This design was run with a modified .lib file in place of the original IHP SG13G2 PDK's. Gate delays, capacitances and power were changed (see the excerpt below), so these are not the results of the original IHP SG13G2. The PDK's .lef, .gds and wire RC files are unchanged.

## config.mk

```make
export PLATFORM = ihp-sg13g2
export DESIGN_NAME = tag_miss_handler
export DESIGN_NICKNAME = d
export VERILOG_FILES = /design/src/rtl/tag_miss_handler_pkg.sv /design/src/rtl/tag_miss_handler_victim_select.sv /design/src/rtl/tag_miss_handler.sv
export SDC_FILE = /design/constraint.sdc
export NUM_CORES = 1
export LEC_CHECK = 0
export BUFFER_PORTS_ARGS = -buffer_cell sg13g2_buf_4
export CAP_MARGIN = 30
export CORE_MARGIN = 17
export CORE_UTILIZATION = 55
export CTS_CLUSTER_DIAMETER = 120
export CTS_CLUSTER_SIZE = 7
export DETAILED_ROUTE_END_ITERATION = 8
export GPL_ROUTABILITY_DRIVEN = 0
export GPL_TIMING_DRIVEN = 0
export LIB_FILES = /design/modified/sg13g2_stdcell_typ_1p20V_25C.lib
export PLACE_DENSITY = 0.91
export SLEW_MARGIN = 20
export SYNTH_ARGS = -nofsm -noshare
export SYNTH_HDL_FRONTEND = slang
export SYNTH_SLANG_ARGS = --single-unit
```

## constraint.sdc

```tcl
create_clock -name clock_i -period 1.1 [get_ports clock_i]
set_input_delay 0.055 -clock clock_i [delete_from_list [all_inputs] [get_ports clock_i]]
set_output_delay 0.055 -clock clock_i [all_outputs]
set_load 0.005 [all_outputs]
```

## src/rtl/tag_miss_handler_pkg.sv

```systemverilog
// -----------------------------------------------------------------------------
// tag_miss_handler_pkg
// Shared definitions for the tag miss handler: the CLOG2 helper macro, default
// geometry with its derived widths, and the controller state encoding.
// No ports (package).
// -----------------------------------------------------------------------------
`ifndef TAG_MISS_HANDLER_CLOG2_DEFINED
`define TAG_MISS_HANDLER_CLOG2_DEFINED
`define CLOG2(x) $clog2(x)
`endif

package tag_miss_handler_pkg;

    // Default geometry
    localparam int unsigned DEF_BW_ADDR_SPACE        = 12;
    localparam int unsigned DEF_CACHE_BLOCK_CAPACITY = 4;
    localparam int unsigned DEF_WORDS_PER_BLOCK      = 4;
    localparam int unsigned DEF_BW_DATA              = 32;

    // Widths derived from the default geometry
    localparam int unsigned DEF_BW_CACHE_ADDR      = `CLOG2(DEF_CACHE_BLOCK_CAPACITY);
    localparam int unsigned DEF_BW_WORDS_PER_BLOCK = `CLOG2(DEF_WORDS_PER_BLOCK);
    localparam int unsigned DEF_BW_TAG             = DEF_BW_ADDR_SPACE - DEF_BW_WORDS_PER_BLOCK;

    // Controller states
    typedef enum logic [2:0] {
        StIdle    = 3'd0,
        StLookup  = 3'd1,
        StEvict   = 3'd2,
        StFetch   = 3'd3,
        StInstall = 3'd4,
        StResp    = 3'd5
    } state_t;

endpackage

```

## src/rtl/tag_miss_handler_victim_select.sv

```systemverilog
// -----------------------------------------------------------------------------
// tag_miss_handler_victim_select
// Chooses the slot to refill on a miss. Any invalid slot wins, lowest index
// first; only when every slot is valid does the round-robin pointer decide,
// and the pointer then steps to the next slot (wrapping).
//
// Ports:
//   clock_i        clock, rising edge
//   resetn_i       asynchronous active-low reset (pointer -> 0)
//   valid_map_i    per-slot valid bits
//   advance_i      a victim is being consumed this cycle
//   victim_o       selected slot
//   victim_valid_o selected slot currently holds a valid tag
// -----------------------------------------------------------------------------
module tag_miss_handler_victim_select
    import tag_miss_handler_pkg::*;
#(
    parameter int unsigned CACHE_BLOCK_CAPACITY = DEF_CACHE_BLOCK_CAPACITY,
    localparam int unsigned BW_CACHE_ADDR       = `CLOG2(CACHE_BLOCK_CAPACITY)
) (
    input  logic                            clock_i,
    input  logic                            resetn_i,
    input  logic [CACHE_BLOCK_CAPACITY-1:0] valid_map_i,
    input  logic                            advance_i,
    output logic [BW_CACHE_ADDR-1:0]        victim_o,
    output logic                            victim_valid_o
);

    logic [BW_CACHE_ADDR-1:0] ptr_q;
    logic [BW_CACHE_ADDR-1:0] free_idx;
    logic                     all_valid;

    assign all_valid = &valid_map_i;

    // Scan downwards so the lowest invalid index is the last one written.
    always_comb begin
        free_idx = '0;
        for (int i = CACHE_BLOCK_CAPACITY - 1; i >= 0; i--) begin
            if (!valid_map_i[i]) begin
                free_idx = BW_CACHE_ADDR'(i);
            end
        end
    end

    assign victim_o       = all_valid ? ptr_q : free_idx;
    assign victim_valid_o = all_valid;

    // Capacity is a power of two, so the natural wrap is the modulo.
    always_ff @(posedge clock_i or negedge resetn_i) begin
        if (!resetn_i) begin
            ptr_q <= '0;
        end else if (advance_i && all_valid) begin
            ptr_q <= ptr_q + BW_CACHE_ADDR'(1);
        end
    end

endmodule

```

## src/rtl/tag_miss_handler.sv

```systemverilog
// -----------------------------------------------------------------------------
// tag_miss_handler
// Request-side controller in front of a fully-associative tag table. Splits a
// word address into tag and offset, searches the table, and on a hit returns
// {slot, offset}. On a miss it picks a victim, invalidates it, fetches the
// whole block from main memory into cache data memory one word at a time,
// installs the new tag and then responds.
//
// Ports:
//   clock_i, resetn_i          clock / asynchronous active-low reset
//   req_valid_i, req_ready_o   request handshake (ready only in idle)
//   req_addr_i                 word address
//   rsp_valid_o, rsp_hit_o     one-cycle response pulse, hit flag
//   rsp_cache_addr_o           {slot, offset}
//   tag_search_o               tag under search (lookup cycle only)
//   tag_hit_i, tag_addr_i      table search result
//   tag_wren_o, tag_rmen_o     table install / invalidate strobes
//   tag_write_o, tag_slot_o    tag and slot for those strobes
//   mem_rd_o, mem_addr_o       memory read strobe and held address
//   mem_valid_i, mem_data_i    memory read return
//   cache_wren_o               cache data write strobe
//   cache_addr_o, cache_data_o {slot, word} and data for the write
// -----------------------------------------------------------------------------
module tag_miss_handler
    import tag_miss_handler_pkg::*;
#(
    parameter int unsigned BW_ADDR_SPACE        = DEF_BW_ADDR_SPACE,
    parameter int unsigned CACHE_BLOCK_CAPACITY = DEF_CACHE_BLOCK_CAPACITY,
    parameter int unsigned WORDS_PER_BLOCK      = DEF_WORDS_PER_BLOCK,
    parameter int unsigned BW_DATA              = DEF_BW_DATA,
    localparam int unsigned BW_CACHE_ADDR       = `CLOG2(CACHE_BLOCK_CAPACITY),
    localparam int unsigned BW_WORDS_PER_BLOCK  = `CLOG2(WORDS_PER_BLOCK),
    localparam int unsigned BW_TAG              = BW_ADDR_SPACE - BW_WORDS_PER_BLOCK,
    localparam int unsigned BW_LOC              = BW_CACHE_ADDR + BW_WORDS_PER_BLOCK
) (
    input  logic                     clock_i,
    input  logic                     resetn_i,
    // request / response
    input  logic                     req_valid_i,
    output logic                     req_ready_o,
    input  logic [BW_ADDR_SPACE-1:0] req_addr_i,
    output logic                     rsp_valid_o,
    output logic                     rsp_hit_o,
    output logic [BW_LOC-1:0]        rsp_cache_addr_o,
    // tag table
    output logic [BW_TAG-1:0]        tag_search_o,
    input  logic                     tag_hit_i,
    input  logic [BW_CACHE_ADDR-1:0] tag_addr_i,
    output logic                     tag_wren_o,
    output logic                     tag_rmen_o,
    output logic [BW_TAG-1:0]        tag_write_o,
    output logic [BW_CACHE_ADDR-1:0] tag_slot_o,
    // main memory
    output logic                     mem_rd_o,
    output logic [BW_ADDR_SPACE-1:0] mem_addr_o,
    input  logic                     mem_valid_i,
    input  logic [BW_DATA-1:0]       mem_data_i,
    // cache data memory
    output logic                     cache_wren_o,
    output logic [BW_LOC-1:0]        cache_addr_o,
    output logic [BW_DATA-1:0]       cache_data_o
);

    localparam logic [BW_WORDS_PER_BLOCK-1:0] LAST_WORD =
        BW_WORDS_PER_BLOCK'(WORDS_PER_BLOCK - 1);

    state_t                          state_q;
    logic [BW_TAG-1:0]               tag_q;
    logic [BW_WORDS_PER_BLOCK-1:0]   offset_q;
    logic [BW_WORDS_PER_BLOCK-1:0]   word_q;
    logic [BW_CACHE_ADDR-1:0]        victim_q;
    logic [CACHE_BLOCK_CAPACITY-1:0] valid_q;

    // Registered outputs
    logic                     req_ready_q;
    logic                     rsp_valid_q;
    logic                     rsp_hit_q;
    logic [BW_LOC-1:0]        rsp_cache_addr_q;
    logic [BW_TAG-1:0]        tag_search_q;
    logic                     tag_wren_q;
    logic                     tag_rmen_q;
    logic [BW_TAG-1:0]        tag_write_q;
    logic [BW_CACHE_ADDR-1:0] tag_slot_q;
    logic                     mem_rd_q;
    logic [BW_ADDR_SPACE-1:0] mem_addr_q;
    logic                     cache_wren_q;
    logic [BW_LOC-1:0]        cache_addr_q;
    logic [BW_DATA-1:0]       cache_data_q;

    logic [BW_CACHE_ADDR-1:0] victim;
    logic                     victim_was_valid;
    logic                     victim_take;

    // A victim is consumed on the lookup edge that detects a miss.
    assign victim_take = (state_q == StLookup) && !tag_hit_i;

    tag_miss_handler_victim_select #(
        .CACHE_BLOCK_CAPACITY (CACHE_BLOCK_CAPACITY)
    ) u_victim_select (
        .clock_i        (clock_i),
        .resetn_i       (resetn_i),
        .valid_map_i    (valid_q),
        .advance_i      (victim_take),
        .victim_o       (victim),
        .victim_valid_o (victim_was_valid)
    );

    always_ff @(posedge clock_i or negedge resetn_i) begin
        if (!resetn_i) begin
            state_q          <= StIdle;
            tag_q            <= '0;
            offset_q         <= '0;
            word_q           <= '0;
            victim_q         <= '0;
            valid_q          <= '0;
            req_ready_q      <= 1'b0;
            rsp_valid_q      <= 1'b0;
            rsp_hit_q        <= 1'b0;
            rsp_cache_addr_q <= '0;
            tag_search_q     <= '0;
            tag_wren_q       <= 1'b0;
            tag_rmen_q       <= 1'b0;
            tag_write_q      <= '0;
            tag_slot_q       <= '0;
            mem_rd_q         <= 1'b0;
            mem_addr_q       <= '0;
            cache_wren_q     <= 1'b0;
            cache_addr_q     <= '0;
            cache_data_q     <= '0;
        end else begin
            // Strobes and their qualifiers are low unless a state raises them.
            rsp_valid_q      <= 1'b0;
            rsp_hit_q        <= 1'b0;
            rsp_cache_addr_q <= '0;
            tag_wren_q       <= 1'b0;
            tag_rmen_q       <= 1'b0;
            tag_write_q      <= '0;
            tag_slot_q       <= '0;
            mem_rd_q         <= 1'b0;
            cache_wren_q     <= 1'b0;
            cache_addr_q     <= '0;
            cache_data_q     <= '0;

            unique case (state_q)
                StIdle: begin
                    req_ready_q <= 1'b1;
                    if (req_valid_i && req_ready_q) begin
                        tag_q        <= req_addr_i[BW_ADDR_SPACE-1:BW_WORDS_PER_BLOCK];
                        offset_q     <= req_addr_i[BW_WORDS_PER_BLOCK-1:0];
                        tag_search_q <= req_addr_i[BW_ADDR_SPACE-1:BW_WORDS_PER_BLOCK];
                        req_ready_q  <= 1'b0;
                        state_q      <= StLookup;
                    end
                end

                StLookup: begin
                    tag_search_q <= '0;
                    if (tag_hit_i) begin
                        rsp_valid_q      <= 1'b1;
                        rsp_hit_q        <= 1'b1;
                        rsp_cache_addr_q <= {tag_addr_i, offset_q};
                        state_q          <= StResp;
                    end else begin
                        // Invalidate only slots that actually hold a tag.
                        victim_q         <= victim;
                        tag_rmen_q       <= victim_was_valid;
                        tag_slot_q       <= victim;
                        valid_q[victim]  <= 1'b0;
                        state_q          <= StEvict;
                    end
                end

                StEvict: begin
                    word_q     <= '0;
                    mem_rd_q   <= 1'b1;
                    mem_addr_q <= {tag_q, {BW_WORDS_PER_BLOCK{1'b0}}};
                    state_q    <= StFetch;
                end

                StFetch: begin
                    // One read outstanding; each return writes the cache and
                    // launches the next read in the same cycle.
                    if (mem_valid_i) begin
                        cache_wren_q <= 1'b1;
                        cache_addr_q <= {victim_q, word_q};
                        cache_data_q <= mem_data_i;
                        if (word_q == LAST_WORD) begin
                            word_q      <= '0;
                            mem_addr_q  <= '0;
                            tag_wren_q  <= 1'b1;
                            tag_write_q <= tag_q;
                            tag_slot_q  <= victim_q;
                            state_q     <= StInstall;
                        end else begin
                            word_q     <= word_q + BW_WORDS_PER_BLOCK'(1);
                            mem_rd_q   <= 1'b1;
                            mem_addr_q <= {tag_q, word_q + BW_WORDS_PER_BLOCK'(1)};
                        end
                    end
                end

                StInstall: begin
                    valid_q[victim_q] <= 1'b1;
                    rsp_valid_q       <= 1'b1;
                    rsp_hit_q         <= 1'b0;
                    rsp_cache_addr_q  <= {victim_q, offset_q};
                    state_q           <= StResp;
                end

                StResp: begin
                    req_ready_q <= 1'b1;
                    state_q     <= StIdle;
                end

                default: begin
                    state_q <= StIdle;
                end
            endcase
        end
    end

    assign req_ready_o      = req_ready_q;
    assign rsp_valid_o      = rsp_valid_q;
    assign rsp_hit_o        = rsp_hit_q;
    assign rsp_cache_addr_o = rsp_cache_addr_q;
    assign tag_search_o     = tag_search_q;
    assign tag_wren_o       = tag_wren_q;
    assign tag_rmen_o       = tag_rmen_q;
    assign tag_write_o      = tag_write_q;
    assign tag_slot_o       = tag_slot_q;
    assign mem_rd_o         = mem_rd_q;
    assign mem_addr_o       = mem_addr_q;
    assign cache_wren_o     = cache_wren_q;
    assign cache_addr_o     = cache_addr_q;
    assign cache_data_o     = cache_data_q;

endmodule

```

## ihp-sg13g2_excerpts/config.mk

```make
# From ihp-sg13g2/config.mk (excerpt)
# A value set with ?= is a default, which the design's own settings replace.
export DONT_USE_CELLS += \
sg13g2_lgcp_1 \
sg13g2_sighold \
sg13g2_slgcp_1 \
sg13g2_dfrbp_2
export IO_PLACER_V ?= Metal2
export IO_PLACER_H ?= Metal3
export CORE_MARGIN ?= 17.5
export PLACE_DENSITY ?= 0.65
export MIN_ROUTING_LAYER    ?= Metal2
export MAX_ROUTING_LAYER    ?= Metal5
```

## ihp-sg13g2_excerpts/tech.lef

```lef
# From ihp-sg13g2/lef/sg13g2_tech.lef (excerpt)
LAYER Metal1
  TYPE ROUTING ;
  DIRECTION HORIZONTAL ;
  PITCH 0.42 ;
  WIDTH 0.16 ;
END Metal1
LAYER Metal2
  TYPE ROUTING ;
  DIRECTION VERTICAL ;
  PITCH 0.48 ;
  WIDTH 0.20 ;
END Metal2
LAYER Metal3
  TYPE ROUTING ;
  DIRECTION HORIZONTAL ;
  PITCH 0.42 ;
  WIDTH 0.20 ;
END Metal3
LAYER Metal4
  TYPE ROUTING ;
  DIRECTION VERTICAL ;
  PITCH 0.48 ;
  WIDTH 0.20 ;
END Metal4
LAYER Metal5
  TYPE ROUTING ;
  DIRECTION HORIZONTAL ;
  PITCH 0.42 ;
  WIDTH 0.20 ;
END Metal5
# From ihp-sg13g2/lef/sg13g2_stdcell.lef (excerpt)
SITE CoreSite
  CLASS CORE ;
  SIZE 0.48 BY 3.78 ;
END CoreSite
```

## ihp-sg13g2_excerpts/setRC.tcl

```tcl
# From ihp-sg13g2/setRC.tcl (excerpt)
# kohm/um and pF/um, for estimates until the routed wires are extracted.
set_layer_rc -layer Metal2 -resistance 2.53519E-03 -capacitance 1.69121E-04
set_layer_rc -layer Metal3 -resistance 1.54329E-03 -capacitance 1.82832E-04
set_layer_rc -layer Metal4 -resistance 6.31424E-04 -capacitance 1.66454E-04
set_layer_rc -layer Metal5 -resistance 6.84051E-04 -capacitance 8.57431E-05
set_wire_rc -signal -resistance 2.07259E-03 -capacitance 1.73072E-04
set_wire_rc -clock -resistance 2.48603E-03 -capacitance 1.44812E-04
```

## ihp-sg13g2_excerpts/modified/cells.lib

```liberty
/* Modified .lib (not the original IHP SG13G2 values) */
/* An excerpt, not the whole library; the values are the modified ones that the flow read. It holds,
   for a selection of cell families, the type with the most instances after synthesis of the first
   run. Some cells of the worst setup path after synthesis of the first run are included. Some of
   that path's arcs have their delay table, with only the index points near the path's slews and
   loads. Further tables are examples, with their first few index points only. Everything else is
   left out. */
/* /design/modified/sg13g2_stdcell_typ_1p20V_25C.lib (modified) */
library (sg13g2_stdcell_typ_1p20V_25C) {
  delay_model : table_lookup;
  capacitive_load_unit (1,pf);
  leakage_power_unit : "1pW";
  time_unit : "1ns";
  voltage_unit : "1V";
  nom_voltage : 1.2;
  power_lut_template (POWER_7x7ds1) {
    variable_1 : input_transition_time;
    variable_2 : total_output_net_capacitance;
  }
  lu_table_template (TIMING_DELAY_7x7ds1) {
    variable_1 : input_net_transition;
    variable_2 : total_output_net_capacitance;
  }
  power_lut_template (passive_POWER_7x1ds1) {
    variable_1 : input_transition_time;
  }
  cell (sg13g2_a21oi_1) {
    area : 9.072;
    cell_leakage_power : 211.782;
    pin (Y) {
      direction : "output";
      function : "!((A1*A2)+B1)";
      timing () {
        related_pin : "A1";
        timing_sense : negative_unate;
        timing_type : combinational;
        cell_rise (TIMING_DELAY_7x7ds1) {
          index_1 ("0.0186, 0.0966");
          index_2 ("0.001, 0.0234");
          values ( \
            "0.0375282, 0.142962", \
            "0.0581182, 0.16893" \
          );
        }
      }
    }
    pin (A1) {
      direction : "input";
      capacitance : 0.00232072;
    }
    pin (A2) {
      direction : "input";
      capacitance : 0.00234811;
    }
    pin (B1) {
      direction : "input";
      capacitance : 0.00221628;
    }
  }
  cell (sg13g2_and2_1) {
    area : 9.072;
    cell_leakage_power : 194.03;
    pin (X) {
      direction : "output";
      function : "(A*B)";
      internal_power () {
        related_pin : "B";
        rise_power (POWER_7x7ds1) {
          index_1 ("0.0186, 0.0966, 0.174");
          index_2 ("0.001, 0.0234");
          values ( \
            "0.00913822, 0.00960888", \
            "0.00884992, 0.00927124", \
            "0.0087974, 0.00914861" \
          );
        }
      }
    }
    pin (A) {
      direction : "input";
      capacitance : 0.00254256;
    }
    pin (B) {
      direction : "input";
      capacitance : 0.00253612;
    }
  }
  cell (sg13g2_and3_1) {
    area : 12.7008;
    pin (X) {
      direction : "output";
      function : "(A*B*C)";
      timing () {
        related_pin : "C";
        timing_sense : positive_unate;
        timing_type : combinational;
        cell_rise (TIMING_DELAY_7x7ds1) {
          index_1 ("0.0186, 0.0966");
          index_2 ("0.001, 0.0234");
          values ( \
            "0.0597203, 0.103428", \
            "0.07656, 0.120646" \
          );
        }
      }
    }
    pin (A) {
      direction : "input";
      capacitance : 0.00253572;
    }
    pin (B) {
      direction : "input";
      capacitance : 0.00251441;
    }
    pin (C) {
      direction : "input";
      capacitance : 0.00252248;
    }
  }
  cell (sg13g2_buf_2) {
    area : 9.072;
    cell_leakage_power : 354.013;
    pin (X) {
      direction : "output";
      function : "A";
    }
    pin (A) {
      direction : "input";
      capacitance : 0.00293357;
    }
  }
  cell (sg13g2_buf_4) {
    area : 14.5152;
    pin (X) {
      direction : "output";
      function : "A";
      timing () {
        related_pin : "A";
        timing_sense : positive_unate;
        timing_type : combinational;
        cell_rise (TIMING_DELAY_7x7ds1) {
          index_1 ("0.0186, 0.0966");
          index_2 ("0.001, 0.0936, 0.156");
          values ( \
            "0.0389745, 0.0805596, 0.104772", \
            "0.0619091, 0.104145, 0.128231" \
          );
        }
      }
    }
    pin (A) {
      direction : "input";
      capacitance : 0.00414641;
    }
  }
  cell (sg13g2_buf_8) {
    area : 23.5872;
    pin (X) {
      direction : "output";
      function : "A";
      timing () {
        related_pin : "A";
        timing_sense : positive_unate;
        timing_type : combinational;
        cell_fall (TIMING_DELAY_7x7ds1) {
          index_1 ("0.0186, 0.0966, 0.174");
          index_2 ("0.001, 0.1872, 0.312");
          values ( \
            "0.0346724, 0.0707212, 0.0903661", \
            "0.0551089, 0.0918231, 0.111501", \
            "0.0687154, 0.10662, 0.126306" \
          );
        }
      }
    }
    pin (A) {
      direction : "input";
      capacitance : 0.00959367;
    }
  }
  cell (sg13g2_dfrbpq_1) {
    area : 48.9888;
    cell_leakage_power : 648.355;
    pin (Q) {
      direction : "output";
      function : "IQ";
      timing () {
        related_pin : "CLK";
        timing_sense : non_unate;
        timing_type : rising_edge;
        cell_fall (TIMING_DELAY_7x7ds1) {
          index_1 ("0.0186, 0.0966, 0.174");
          index_2 ("0.001, 0.0234");
          values ( \
            "0.106457, 0.144291", \
            "0.132407, 0.170329", \
            "0.149852, 0.187754" \
          );
        }
      }
    }
    pin (CLK) {
      direction : "input";
      capacitance : 0.00318513;
      internal_power () {
        rise_power (passive_POWER_7x1ds1) {
          index_1 ("0.0186, 0.0966, 0.174");
          values ( \
            "0.0118201, 0.0114067, 0.011435" \
          );
        }
      }
    }
    pin (D) {
      direction : "input";
      capacitance : 0.00163256;
    }
    pin (RESET_B) {
      direction : "input";
      capacitance : 0.00584966;
    }
    ff (IQ,IQN) {
      clear : "RESET_B'";
      clocked_on : "CLK";
      next_state : "D";
    }
  }
  cell (sg13g2_inv_1) {
    area : 5.4432;
    cell_leakage_power : 166.328;
    pin (Y) {
      direction : "output";
      function : "!(A)";
      timing () {
        related_pin : "A";
        timing_sense : negative_unate;
        timing_type : combinational;
        cell_rise (TIMING_DELAY_7x7ds1) {
          index_1 ("0.0186, 0.0966, 0.174");
          index_2 ("0.001, 0.0234, 0.039");
          values ( \
            "0.0187139, 0.0772562, 0.116605", \
            "0.0362484, 0.115915, 0.156831", \
            "0.045008, 0.146537, 0.192226" \
          );
        }
      }
    }
    pin (A) {
      direction : "input";
      capacitance : 0.00246601;
    }
  }
  cell (sg13g2_mux2_1) {
    area : 18.144;
    cell_leakage_power : 625.701;
    pin (X) {
      direction : "output";
      function : "(!S*A0)+(S*A1)";
      timing () {
        related_pin : "A0";
        timing_sense : positive_unate;
        timing_type : combinational;
        cell_rise (TIMING_DELAY_7x7ds1) {
          index_1 ("0.0186, 0.0966, 0.174");
          index_2 ("0.001, 0.0234, 0.039");
          values ( \
            "0.0614324, 0.116346, 0.150862", \
            "0.0890472, 0.144219, 0.178811", \
            "0.107839, 0.163705, 0.198408" \
          );
        }
      }
    }
    pin (A0) {
      direction : "input";
      capacitance : 0.00269713;
    }
    pin (A1) {
      direction : "input";
      capacitance : 0.00279807;
    }
    pin (S) {
      direction : "input";
      capacitance : 0.0048988;
    }
  }
  cell (sg13g2_nand2_1) {
    area : 7.2576;
    cell_leakage_power : 227.488;
    pin (Y) {
      direction : "output";
      function : "!(A*B)";
      timing () {
        related_pin : "A";
        timing_sense : negative_unate;
        timing_type : combinational;
        cell_rise (TIMING_DELAY_7x7ds1) {
          index_1 ("0.0186, 0.0966");
          index_2 ("0.001, 0.0234");
          values ( \
            "0.0184016, 0.0703568", \
            "0.0354015, 0.104906" \
          );
        }
      }
      internal_power () {
        related_pin : "B";
        rise_power (POWER_7x7ds1) {
          index_1 ("0.0186, 0.0966, 0.174");
          index_2 ("0.001, 0.0234");
          values ( \
            "0.00222505, 0.00239335", \
            "0.00205104, 0.00223807", \
            "0.00218375, 0.00216773" \
          );
        }
      }
    }
    pin (A) {
      direction : "input";
      capacitance : 0.00225103;
    }
    pin (B) {
      direction : "input";
      capacitance : 0.00232293;
    }
  }
  cell (sg13g2_nor2_1) {
    area : 7.2576;
    cell_leakage_power : 133.507;
    pin (Y) {
      direction : "output";
      function : "!(A+B)";
    }
    pin (A) {
      direction : "input";
      capacitance : 0.00234132;
    }
    pin (B) {
      direction : "input";
      capacitance : 0.00224768;
    }
  }
  cell (sg13g2_nor2b_2) {
    area : 12.7008;
    pin (Y) {
      direction : "output";
      function : "!(A+!B_N)";
      timing () {
        related_pin : "A";
        timing_sense : negative_unate;
        timing_type : combinational;
        cell_rise (TIMING_DELAY_7x7ds1) {
          index_1 ("0.0186, 0.0966");
          index_2 ("0.001, 0.0468");
          values ( \
            "0.0193548, 0.105158", \
            "0.0323223, 0.127413" \
          );
        }
      }
    }
    pin (A) {
      direction : "input";
      capacitance : 0.00436717;
    }
    pin (B_N) {
      direction : "input";
      capacitance : 0.00206396;
    }
  }
  cell (sg13g2_o21ai_1) {
    area : 9.072;
    cell_leakage_power : 186.161;
    pin (Y) {
      direction : "output";
      function : "!((A1+A2)*B1)";
      timing () {
        related_pin : "A1";
        timing_sense : negative_unate;
        timing_type : combinational;
        cell_rise (TIMING_DELAY_7x7ds1) {
          index_1 ("0.0186, 0.0966");
          index_2 ("0.001, 0.0234");
          values ( \
            "0.0441154, 0.147594", \
            "0.0629299, 0.168981" \
          );
        }
      }
    }
    pin (A1) {
      direction : "input";
      capacitance : 0.0034727;
    }
    pin (A2) {
      direction : "input";
      capacitance : 0.00344082;
    }
    pin (B1) {
      direction : "input";
      capacitance : 0.00330592;
    }
  }
  cell (sg13g2_or2_1) {
    area : 9.072;
    cell_leakage_power : 257.365;
    pin (X) {
      direction : "output";
      function : "(A+B)";
      timing () {
        related_pin : "A";
        timing_sense : positive_unate;
        timing_type : combinational;
        cell_rise (TIMING_DELAY_7x7ds1) {
          index_1 ("0.0186, 0.0966");
          index_2 ("0.001, 0.0234, 0.039");
          values ( \
            "0.0326927, 0.0709578, 0.0961489", \
            "0.0542476, 0.0928162, 0.118038" \
          );
        }
      }
    }
    pin (A) {
      direction : "input";
      capacitance : 0.001975;
    }
    pin (B) {
      direction : "input";
      capacitance : 0.0018377;
    }
  }
  cell (sg13g2_xnor2_1) {
    area : 14.5152;
    cell_leakage_power : 247.354;
    pin (Y) {
      direction : "output";
      function : "!(A^B)";
      timing () {
        related_pin : "A";
        timing_sense : non_unate;
        timing_type : combinational;
        cell_rise (TIMING_DELAY_7x7ds1) {
          index_1 ("0.0186, 0.0966, 0.174");
          index_2 ("0.001, 0.0234");
          values ( \
            "0.0326377, 0.111849", \
            "0.0491627, 0.13115", \
            "0.0594283, 0.14782" \
          );
        }
      }
    }
    pin (A) {
      direction : "input";
      capacitance : 0.00539692;
    }
    pin (B) {
      direction : "input";
      capacitance : 0.00488478;
    }
  }
}
```

The following results are with the modified .lib, not the original.
# ---- The excerpt's cells in the synthesized netlist of the first run
# cell n area_um2
set synth_cells_by_type {}
lappend synth_cells_by_type {dfrbpq_1 104 5094.8}
lappend synth_cells_by_type {and2_1 49 444.5}
lappend synth_cells_by_type {nand2_1 41 297.6}
lappend synth_cells_by_type {o21ai_1 27 244.9}
lappend synth_cells_by_type {inv_1 19 103.4}
lappend synth_cells_by_type {a21oi_1 17 154.2}
lappend synth_cells_by_type {nor2_1 7 50.8}
lappend synth_cells_by_type {buf_2 5 45.4}
lappend synth_cells_by_type {mux2_1 4 72.6}
lappend synth_cells_by_type {and3_1 3 38.1}
lappend synth_cells_by_type {or2_1 3 27.2}
lappend synth_cells_by_type {buf_8 2 47.2}
lappend synth_cells_by_type {buf_4 2 29.0}
lappend synth_cells_by_type {nor2b_2 2 25.4}
lappend synth_cells_by_type {xnor2_1 1 14.5}
lappend synth_cells_by_type {{types not in the excerpt (14)} 41 435.3}
lappend synth_cells_by_type {{all cells} 327 7125.0}

# ---- Worst setup path after synthesis of the first run, arc by arc
# OpenSTA, ideal clock, no wires.
dict set report synth_path_start {
  path_kind {register to register}
  launch_clock_arrival_ns 0.0000
}
# cell pins edges input_transition_ns load_pF cell_delay_ns
set synth_arcs {}
lappend synth_arcs {dfrbpq_1 {CLK -> Q} {rise -> fall} 0.0000 0.0153 0.1244}
lappend synth_arcs {buf_8 {A -> X} {fall -> fall} 0.0383 0.0237 0.0443}
lappend synth_arcs {nor2b_2 {A -> Y} {fall -> rise} 0.0138 0.0169 0.0482}
lappend synth_arcs {and3_1 {C -> X} {rise -> rise} 0.0551 0.0069 0.0791}
lappend synth_arcs {buf_4 {A -> X} {rise -> rise} 0.0275 0.0349 0.0569}
lappend synth_arcs {buf_4 {A -> X} {rise -> rise} 0.0284 0.0259 0.0530}
lappend synth_arcs {and2_1 {B -> X} {rise -> rise} 0.0237 0.0016 0.0434}
dict set report synth_path_end {
  arrival_time_ns 0.4493
  required_ns 1.0219
  slack_ns 0.5727
}

The following results are with the modified .lib, not the original.
==> flow_summary_export.csv, run 1 <==
group,metric,value,unit
power_and_ir_drop,clockPowerShare,16.0,%
cts,cts_tree,"done",
drt,drtIter0Drc,324,
sta,slew_headroom,93.5,%
floorplanning,start_util,57.4,%
drt,routedWlPerCell,35.8,um
sta,setup_violations,0,
cts,ctsResizeCount,0,
sta,final_hold_viol_count,0,
logic_synthesis,syn_nets,378,
drt,drt-vias-per-instance,6.31,
logic_synthesis,synth_simple_gate_area_share,16.4,%
logic_synthesis,synth_mux_area_share,1.02,%
drt,firstDrtPassIters,5,
setup_path,crit_type,"flop to flop",
logic_synthesis,yosysWarnings,1,
power_and_ir_drop,power_frac_comb,21.7,%
flow_run,max-cap-violations,0,
setup_path,r2r-end,"cache_data_o[12]",
drt,drcViolationCount,0,
cts,numCtsBuffers,17,
global_route,grt_max_degree,17,
logic_synthesis,synth.yosys.seq_area_share,71.5,%
logic_synthesis,syn_area_per_cell,21.8,um^2
finish,nNetsFinal,605,
finish,drive_gt1_share,30.5,%
logic_synthesis,synthXorXnorAreaFrac,0.407,%
logic_synthesis,yosys_register_bits,104,
cts,clockRootBuffer,"buf_4",
drt,dr_wl_metal4,1.34,mm
power_and_ir_drop,pwr-share-seq,62.3,%
logic_synthesis,synth_top_area_share,71.5,%
drt,dr_wl_metal3,7.64,mm
cts,htree_num_levels,4,
global_route,antenna_found_initial,0,
setup_path,end_kind,"flop",
finish,seqCellArea,5090,um^2
sta,skew,0.00495,ns
sta,grt_setup_unrepaired,"false",
power_and_ir_drop,p_sw_share,24.7,%
logic_synthesis,ys_types,29,
power_and_ir_drop,ir_drop,10700,uV
power_and_ir_drop,finalPower,0.0121,W
sta,maxSlewViolCount,0,
setup_path,ff2ff_setup_slack,0.18,ns
setup_path,reg2reg_from,"state_q[2]",
floorplanning,dieArea,21900,um^2
sta,fin_crit,0.924,ns
finish,fillers,342,
floorplanning,coreArea,12400,um^2
finish,multi_input_area,1780,um^2
setup_path,startpoint,"state_q[2]",
sta,fanout_violations,1,
global_route,gr-total-overflow,0,
finish,diodes,0,
logic_synthesis,synth_compound_area_share,7.13,%
placement,dp_hpwl,12.0,mm
logic_synthesis,netlist_area,7130,um^2
placement,io_buffers,131,
power_and_ir_drop,p_int,0.00912,W
drt,routed_wl,20.0,mm
floorplanning,dieWidth,148,um
cts,cts.sinks,104,
power_and_ir_drop,powerDensity,1160,nW/um^2
global_route,grt_pass1_vias,3540,
floorplanning,ioPinCount,132,
cts,clk_pin_slew,0.02,ns
setup_path,critical_path.max_fanout,8,
cts,postCtsSetupBuffers,0,
floorplanning,rows,29,
drt,wl_metal2,11.1,mm
logic_synthesis,yosys-top-cells-area,"dfrbpq_1 72%, and2_1 6.2%, nand2_1 4.2%",
floorplanning,taps,0,
setup_path,rr_worst_depth,9,
finish,areaGrowthSynthToFinish,46.8,%
status,outcome,"complete, but fails checks",
logic_synthesis,ys_top_cells_by_count,"104 x dfrbpq_1, 49 x and2_1, 41 x nand2_1",
logic_synthesis,netlist.top_cell.by_area,"dfrbpq_1",
global_route,grtUsageTotal,12.7,%
cts,cts_buffer_depth,2,
logic_synthesis,synth_most_common_cell,"dfrbpq_1",
logic_synthesis,synth_cells,327,
logic_synthesis,synth_comb_area_leader,"simple AND/OR/NAND/NOR gates",
sta,worstMarginPinSlew,0.162,ns
power_and_ir_drop,p_leak,396,nW
logic_synthesis,synth_ff_type,"dfrbpq_1",
sta,period_share,84.0,%
cts,clk_latency,0.19,ns
power_and_ir_drop,p_sw,0.00300,W
floorplanning,dieHeight,148,um
min_path,hp-class,"input pin to flop",
setup_path,required,1.20,ns
setup_path,crit_path_start_kind,"flop",
drt,ant_nets,0,
sta,fmax,1080,MHz
drt,vias,3533,
setup_path,cp.arrival,1.03,ns
setup_path,worstSetupEndpoint,"cache_data_o[12]",
sta,setup_tns,0,ns
status,violations,"max-fanout violations",
global_route,grt_pass1_wl,29.9,mm
## cell type report
class | count | area share, %
multi-input cells | 191 | 17.0
repair buffers | 208 | 27.4
plain buffers | 13 | 1.44
inverters | 19 | 0.989
clock buffers | 25 | 4.44
flip-flops and latches | 104 | 48.7
## sequential cells by signal, indices dropped and copies added (netlist names), 3 cells and up
signal / flops
mem_addr_o: 11
cache_data_o: 32
tag_write_o: 10
tag_q: 10
rsp_cache_addr_o: 4
state_q: 3
tag_search_o: 10
cache_addr_o: 4
valid_q: 4
## per-stage QoR
stage | hold WS (ns) | worst slack (ns) | std cells | utilization (%) | cell area (um^2)
floorplan | 0.108 | 0.573 | 327 | - | 7130
global placement | 0.141 | 0.499 | 458 | 72.7 | 9030
detailed placement | 0.142 | 0.252 | 490 | 74.6 | 9260
CTS | 0.00308 | 0.225 | 558 | 84.0 | 10400
global route | 0.00946 | 0.139 | 560 | 84.2 | 10500
finish | 0.00746 | 0.176 | 560 | 84.2 | 10500
## layout by cell type (no fill, tap or decap), types with 2 or more instances in the layout
cell / Yosys / layout
nand2b_1: 6 / 6
nor3_1: 2 / 2
and2_1: 49 / 49
and3_1: 3 / 3
nand3_1: 5 / 5
nor2b_1: 3 / 3
nor2_1: 7 / 7
or2_1: 3 / 3
buf_8: 2 / 18
nor2b_2: 2 / 2
buf_4: 2 / 134
o21ai_1: 27 / 27
a22oi_1: 4 / 4
mux2_1: 4 / 4
inv_1: 19 / 19
buf_2: 5 / 13
nand3b_1: 2 / 2
a21o_1: 4 / 4
nor3_2: 2 / 2
dfrbpq_1: 104 / 104
buf_1: 4 / 36
dlygate4sd3_1: 0 / 45
nand2_1: 41 / 41
a21oi_1: 17 / 17
nand4_1: 5 / 5
## worst max-delay path: stages (launching register included)
cell      delay [ns]
dfrbpq_1        0.15
buf_8           0.05
buf_1           0.07
nor2b_2         0.09
and3_1          0.09
buf_4           0.05
buf_1           0.10
buf_4           0.07
buf_1           0.09
and2_1          0.08
## power groups by stage
stage	combinational (W)	clock, W	sequential (W)
2_1_floorplan	0.00118	0	0.00740
3_3_place_gp	0.00214	0	0.00747
3_5_place_dp	0.00232	0	0.00753
4_1_cts	0.00245	0.00184	0.00751
5_1_grt	0.00287	0.00206	0.00762
6_report	0.00263	0.00193	0.00755
## kinds of logic after synthesis
| logic type | after synthesis |
|---|---|
| and+or+nand+nor | 132 |
| DFF | 104 |
| AOI/OAI and AO/OA | 53 |
| buffers and inverters | 32 |
| muxes | 4 |
| xor gates and xnor gates | 2 |
## worst min path at each step
stage | from | to | slack [ns] | depth (start not counted)
floorplan | mem_data_i[0] | cache_data_o[0] | 0.11 | 1
global placement | mem_data_i[17] | cache_data_o[17] | 0.14 | 2
detailed placement | mem_data_i[27] | cache_data_o[27] | 0.14 | 2
CTS | tag_addr_i[0] | rsp_cache_addr_o[2] | 0.003 | 3
global route | tag_addr_i[0] | rsp_cache_addr_o[2] | 0.009 | 3
finish | req_addr_i[10] | tag_q[8] | 0.007 | 3
## routing by layer
| metal | global-route usage [%] | up-vias | share of wire [%] |
|---|---|---|---|
| Metal5 | 0 | - | 0 |
| Metal4 | 0.569 | 0 | 6.7 |
| Metal3 | 16.6 | 192 | 38 |
| Metal2 | 36.0 | 1723 | 55 |
| Metal1 | - | 1618 | - |
## timing repair
item | CTS | global route
endpoints found under the hold margin | 44 | 2
setup endpoints to repair | 0 | 0
hold buffers | 43 | 2
Note: power is estimated with default switching activity, not from simulation.
==> run 2, diff against run 1 <==
--- a/config.mk
+++ b/config.mk
@@ -8,14 +8,14 @@
 export BUFFER_PORTS_ARGS = -buffer_cell sg13g2_buf_4
 export CAP_MARGIN = 30
 export CORE_MARGIN = 17
-export CORE_UTILIZATION = 55
+export CORE_UTILIZATION = 46
 export CTS_CLUSTER_DIAMETER = 120
 export CTS_CLUSTER_SIZE = 7
 export DETAILED_ROUTE_END_ITERATION = 8
 export GPL_ROUTABILITY_DRIVEN = 0
 export GPL_TIMING_DRIVEN = 0
 export LIB_FILES = /design/modified/sg13g2_stdcell_typ_1p20V_25C.lib
-export PLACE_DENSITY = 0.91
+export PLACE_DENSITY = 0.82
 export SLEW_MARGIN = 20
 export SYNTH_ARGS = -nofsm -noshare
 export SYNTH_HDL_FRONTEND = slang
==> constraint.sdc (replaced) <==
create_clock -name clock_i -period 0.8 [get_ports clock_i]
set_input_delay 0.04 -clock clock_i [delete_from_list [all_inputs] [get_ports clock_i]]
set_output_delay 0.04 -clock clock_i [all_outputs]
set_load 0.005 [all_outputs]
The following results are with the modified .lib, not the original.
==> run 2 against run 1 <==
Effect of this change: the run still ends with max-fanout violations unresolved; wire length fell by 22%; maximum frequency is 22% higher; global-route usage fell by 3.9 points; count of clock-buffer cells in the layout is the same; critical endpoint is now cache_data_o[26].
==> flow_summary_export.csv, run 2 (same netlist as run 1, synthesis figures left out) <==
group,metric,value,unit
finish,seqCellArea,5090,um^2
drt,drt-vias-per-instance,5.62,
cts,cts.sinks,104,
drt,routedWlPerCell,27.8,um
setup_path,critPathMaxStageDelay,0.14,ns
global_route,grt_pass1_vias,3315,
sta,fmax,1320,MHz
global_route,grt_max_degree,17,
sta,fin_crit,0.756,ns
finish,final_common_cell,"buf_4",
cts,cts_buffer_depth,2,
global_route,antenna_found_initial,0,
floorplanning,coreArea,15000,um^2
drt,ant_nets,0,
drt,drcViolationCount,0,
floorplanning,taps,0,
floorplanning,dieHeight,158,um
finish,layout_common_cells,"134 x buf_4, 104 x dfrbpq_1, 49 x and2_1",
sta,worstMarginPinSlew,0.147,ns
drt,vias,3167,
finish,fillers,603,
global_route,grtUsagemetal3,12.7,%
sta,maxSlewViolCount,0,
sta,fanout_violations,1,
setup_path,required,0.90,ns
setup_path,cp_slowest_cell,"dfrbpq_1",
global_route,use_metal4,0,%
floorplanning,rows,32,
sta,setup_slack,0.0439,ns
setup_path,end_kind,"flop",
floorplanning,dieWidth,158,um
cts,numCtsBuffers,17,
global_route,gr-usage-metal2,23.6,%
drt,drtIter0Drc,171,
drt,routed_wl,15.7,mm
cts,clk_pin_slew,0.02,ns
flow_run,max-cap-violations,0,
setup_path,crit_path_start_kind,"flop",
setup_path,cp.arrival,0.85,ns
finish,nNetsFinal,609,
placement,io_buffers,131,
status,violations,"max-fanout violations",
floorplanning,dieArea,25100,um^2
cts,clockRootBuffer,"buf_4",
finish,fin_util,70.1,%
sta,slew_headroom,94.1,%
finish,areaGrowthSynthToFinish,47.4,%
setup_path,crit_type,"flop to flop",
cts,clk_latency,0.18,ns
global_route,grt-busiest-layer,"Metal2",
global_route,grt_pass1_wl,24.7,mm
cts,htree_num_levels,4,
placement,place_ws,-0.0244,ns
global_route,grtUsageTotal,8.74,%
placement,postPlaceCellArea,9260,um^2
placement,dp_hpwl,11.8,mm
min_path,hp-class,"input pin to flop",
setup_path,critical_path.max_fanout,8,
sta,final_hold_viol_count,0,
finish,finalInstanceArea,10500,um^2
global_route,gr-total-overflow,0,
power_and_ir_drop,powerDensity,1540,nW/um^2
finish,drive_gt1_share,31.2,%
sta,setup_tns,0,ns
finish,largest_reg_flops,32,
power_and_ir_drop,ir_drop,28600,uV
cts,cts_tree,"done",
floorplanning,start_util,47.6,%
floorplanning,ioPinCount,132,
status,outcome,"complete, but fails checks",
drt,firstDrtPassIters,4,
setup_path,crit_chain,"buf_8 > buf_2 > nor2b_2 > and3_1 > buf_4 > buf_2 > buf_8 > buf_1 > and2_1",
sta,period_share,94.5,%
power_and_ir_drop,p_leak,605,nW
sta,setup_violations,0,
sta,skew,0.00313,ns
finish,multi_input_area,1780,um^2
finish,diodes,0,
## run 2: cell count changes in the layout (fill, tap and decap cells not counted), sizes merged
cell,before,now
dlygate4sd3,45,46
buf,201,204
## run 2: where the power goes
part	internal [W]	switching (W)
clock network	0.00115	0.00133
registers	0.00974	0.000573
logic	0.00169	0.00171
## run 2: area by class of cell
class / instances / area share [%]
Sequential cell: 104 / 48.5
Timing Repair Buffer: 212 / 27.7
Multi-Input combinational cell: 191 / 16.9
Clock buffer: 25 / 4.42
Buffer: 13 / 1.43
Inverter: 19 / 1.00
## run 2: metrics by stage
stage	hold slack, ns	power [W]	std cells
after floorplan	0.0933	0.0118	327
after global placement	0.126	0.0132	458
after detailed placement	0.127	0.0135	490
after CTS	0.0108	0.0162	561
after global routing	0.0133	0.0170	564
final	0.0125	0.0162	564
## run 2: what timing repair did
item | 4_1_cts | 5_1_grt
resized for setup | 1 | 4
hold buffers | 46 | 0
endpoints found under the hold margin | 55 | 0
setup buffers | 0 | 3
endpoints found under the setup margin | 16 | 27
## run 2: worst paths after layout
kind / end / depth (start not counted) / slack [ns] / from
worst max-delay path: cache_data_o[26] / 9 / 0.04 / state_q[2]
worst min-delay path: rsp_cache_addr_o[2] / 3 / 0.01 / tag_addr_i[0]
worst max register to register: cache_data_o[26] / 9 / 0.04 / state_q[2]
worst min register to register: tag_write_o[2] / 1 / 0.17 / tag_q[2]
max in group asynchronous: cache_data_o[28] / 4 / 0.48 / resetn_i
min in group asynchronous: tag_write_o[8] / 3 / 0.15 / resetn_i
## run 2: routing by layer
metal   wire [um]  part of all wire [%]
Metal4        490                   3.1
Metal2       8520                    54
Metal3       6660                    42
Metal5         15                 0.096
## run 2: critical path: cells and delay by family (launching register included)
| family | cells | cell delay [ns] |
|---|---|---|
| buffers and inverters | 6 | 0.33 |
| AND/OR/NAND/NOR | 3 | 0.21 |
| flip-flops | 1 | 0.14 |
==> run 3, diff against run 2 <==
--- a/config.mk
+++ b/config.mk
@@ -5,6 +5,7 @@
 export SDC_FILE = /design/constraint.sdc
 export NUM_CORES = 1
 export LEC_CHECK = 0
+export ABC_AREA = 1
 export BUFFER_PORTS_ARGS = -buffer_cell sg13g2_buf_4
 export CAP_MARGIN = 30
 export CORE_MARGIN = 17
The following results are with the modified .lib, not the original.
==> run 3 against run 2 <==
Effect of this change: non-clock buffer count down 6; worst hold slack better by 0.027 ns; final area down 0.17%; critical path depth up 1; final cell count up 3.4%; count of clock-buffer cells in the layout unchanged; maximum frequency up 2.3%; largest power group unchanged; critical path type unchanged; the run still ends with max-fanout violations unresolved; combinational power down 6.2%.
==> flow_summary_export.csv, run 3 <==
group,metric,value,unit
floorplanning,start_util,47.5,%
logic_synthesis,synth_ff_type,"dfrbpq_1",
sta,setup_violations,0,
finish,diodes,0,
setup_path,cp_slowest_cell,"dfrbpq_2",
logic_synthesis,netlist.top_cell.by_area,"dfrbpq_1",
global_route,grt_pass1_vias,3342,
logic_synthesis,yosys_register_bits,104,
logic_synthesis,synth_cells,349,
floorplanning,dieHeight,158,um
sta,worstMarginPinSlew,0.151,ns
setup_path,crit_path_start_kind,"flop",
floorplanning,ioPinCount,132,
cts,clk_pin_slew,0.02,ns
cts,cts_tree,"done",
setup_path,required,0.90,ns
cts,htree_num_levels,4,
cts,cts_buffer_depth,2,
flow_run,max-cap-violations,0,
logic_synthesis,syn_nets,400,
setup_path,crit_type,"flop to flop",
power_and_ir_drop,powerDensity,1520,nW/um^2
global_route,grt_pass1_wl,24.4,mm
sta,fin_crit,0.739,ns
logic_synthesis,synth_top_area_share,71.6,%
floorplanning,dieWidth,158,um
finish,layout_common_cells,"133 x buf_4, 103 x dfrbpq_1, 54 x inv_1",
floorplanning,rows,32,
cts,numCtsBuffers,17,
cts,cts.sinks,104,
drt,drt-vias-per-instance,5.35,
drt,drcViolationCount,0,
drt,routed_wl,15.8,mm
global_route,gr-total-overflow,0,
cts,clk_latency,0.18,ns
logic_synthesis,ys_types,24,
logic_synthesis,yosys-top-cells-area,"dfrbpq_1 72%, nor2b_1 4.6%, inv_1 4.1%",
sta,final_hold_viol_count,0,
sta,fanout_violations,1,
setup_path,crit_chain,"inv_2 > nor2_2 > nand2_2 > inv_2 > nand2_2 > buf_2 > buf_2 > buf_2 > buf_1 > nor2b_1",
drt,ant_nets,0,
power_and_ir_drop,ir_drop,24500,uV
finish,final_common_cell,"buf_4",
status,outcome,"complete, but fails checks",
setup_path,cp_top_family,"buffers and inverters",
setup_path,critical_path.max_fanout,8,
min_path,hp-class,"input pin to asynchronous set/reset pin",
global_route,grtUsageTotal,8.82,%
placement,dp_hpwl,11.7,mm
floorplanning,coreArea,15000,um^2
drt,drtIter0Drc,163,
setup_path,path_buf_inv,6,
floorplanning,dieArea,25100,um^2
floorplanning,taps,0,
sta,whs,0.0393,ns
setup_path,crit_top_cell,"buf_2",
setup_path,critPathMaxStageDelay,0.14,ns
logic_synthesis,netlist_area,7110,um^2
placement,io_buffers,131,
finish,drive_gt1_share,32.2,%
finish,largest_reg_flops,32,
logic_synthesis,ys_top_cells_by_count,"104 x dfrbpq_1, 54 x inv_1, 36 x nor2b_1",
logic_synthesis,synth.yosys.seq_area_share,71.6,%
drt,vias,3117,
status,violations,"max-fanout violations",
logic_synthesis,syn_area_per_cell,20.4,um^2
sta,skew,0.00342,ns
drt,firstDrtPassIters,4,
finish,areaGrowthSynthToFinish,47.4,%
logic_synthesis,yosysWarnings,1,
sta,maxSlewViolCount,0,
cts,clockRootBuffer,"buf_4",
power_and_ir_drop,p_leak,598,nW
drt,routedWlPerCell,27.0,um
global_route,antenna_found_initial,0,
sta,period_share,92.4,%
sta,fmax,1350,MHz
setup_path,end_kind,"flop",
sta,setup_tns,0,ns
global_route,grt_max_degree,17,
sta,grt_setup_unrepaired,"false",
finish,nNetsFinal,628,
logic_synthesis,synth_most_common_cell,"dfrbpq_1",
sta,slew_headroom,94.0,%
setup_path,cp.arrival,0.84,ns
run 3: final cells by class:
type	count	area (um^2)
timing repair buffer	209	2910
multi-input combinational	177	1590
sequential	104	5100
buffer	10	103
inverter	58	323
fill	634	4490
clock buffer	25	464
run 3: path summary, 6_finish.rpt:
| path | from | end | slack, ns | cells past startpoint |
|---|---|---|---|---|
| min reg2reg | offset_q[0] | rsp_cache_addr_o[0] | 0.18 | 1 |
| min in group clock_i | req_valid_i | state_q[1] | 0.06 | 4 |
| max | state_q[1] | cache_data_o[22] | 0.06 | 10 |
| min | resetn_i | state_q[1] | 0.04 | 2 |
| max in group asynchronous | resetn_i | cache_addr_o[1] | 0.35 | 5 |
| max reg2reg | state_q[1] | cache_data_o[22] | 0.06 | 10 |
run 3: kinds of logic after synthesis:
logic type,after synthesis,share of synthesized area [%]
AO/OA/AOI/OAI,44,5.74
XOR/XNOR,2,0.408
buffers and inverters,68,5.99
flip-flops,104,71.6
multiplexers,2,0.510
AND/OR/NAND/NOR,129,15.7
run 3: timing repair:
action                                 4_1_cts  5_1_grt
setup endpoints to repair                    0       24
gates resized for setup                      0        2
hold buffers                                48        0
setup buffers                                0        2
endpoints found under the hold margin       58        0
run 3: power breakdown:
part	total (W)	internal [W]	switching [W]
Combinational	0.00319	0.00145	0.00174
Sequential	0.0103	0.00980	0.000455
Clock	0.00250	0.00115	0.00135
Total	0.0159	0.0124	0.00355
run 3: through the flow:
step	instances	utilization, %	total power (W)	setup WS (ns)	cell area, um^2
2_1_floorplan	349	-	0.0116	0.259	7110
3_3_place_gp	480	60.2	0.0130	0.155	9020
3_5_place_dp	508	61.5	0.0133	0.0307	9220
4_1_cts	581	69.9	0.0160	0.0196	10500
5_1_grt	583	70.0	0.0167	0.00665	10500
6_report	583	70.0	0.0159	0.0607	10500
run 3: layer usage:
layer	vias to the layer above	wire [um]	global-route usage (%)
Metal4	0	278	0
Metal3	54	6660	12.8
Metal5	-	0	0
Metal1	1633	-	-
Metal2	1430	8820	23.7
run 3: worst register-to-register path, delay by kind of cell, from the launching register on:
| family | cells | stage delay, ns |
|---|---|---|
| simple gates | 4 | 0.20 |
| flops | 1 | 0.14 |
| buf+inv | 6 | 0.30 |
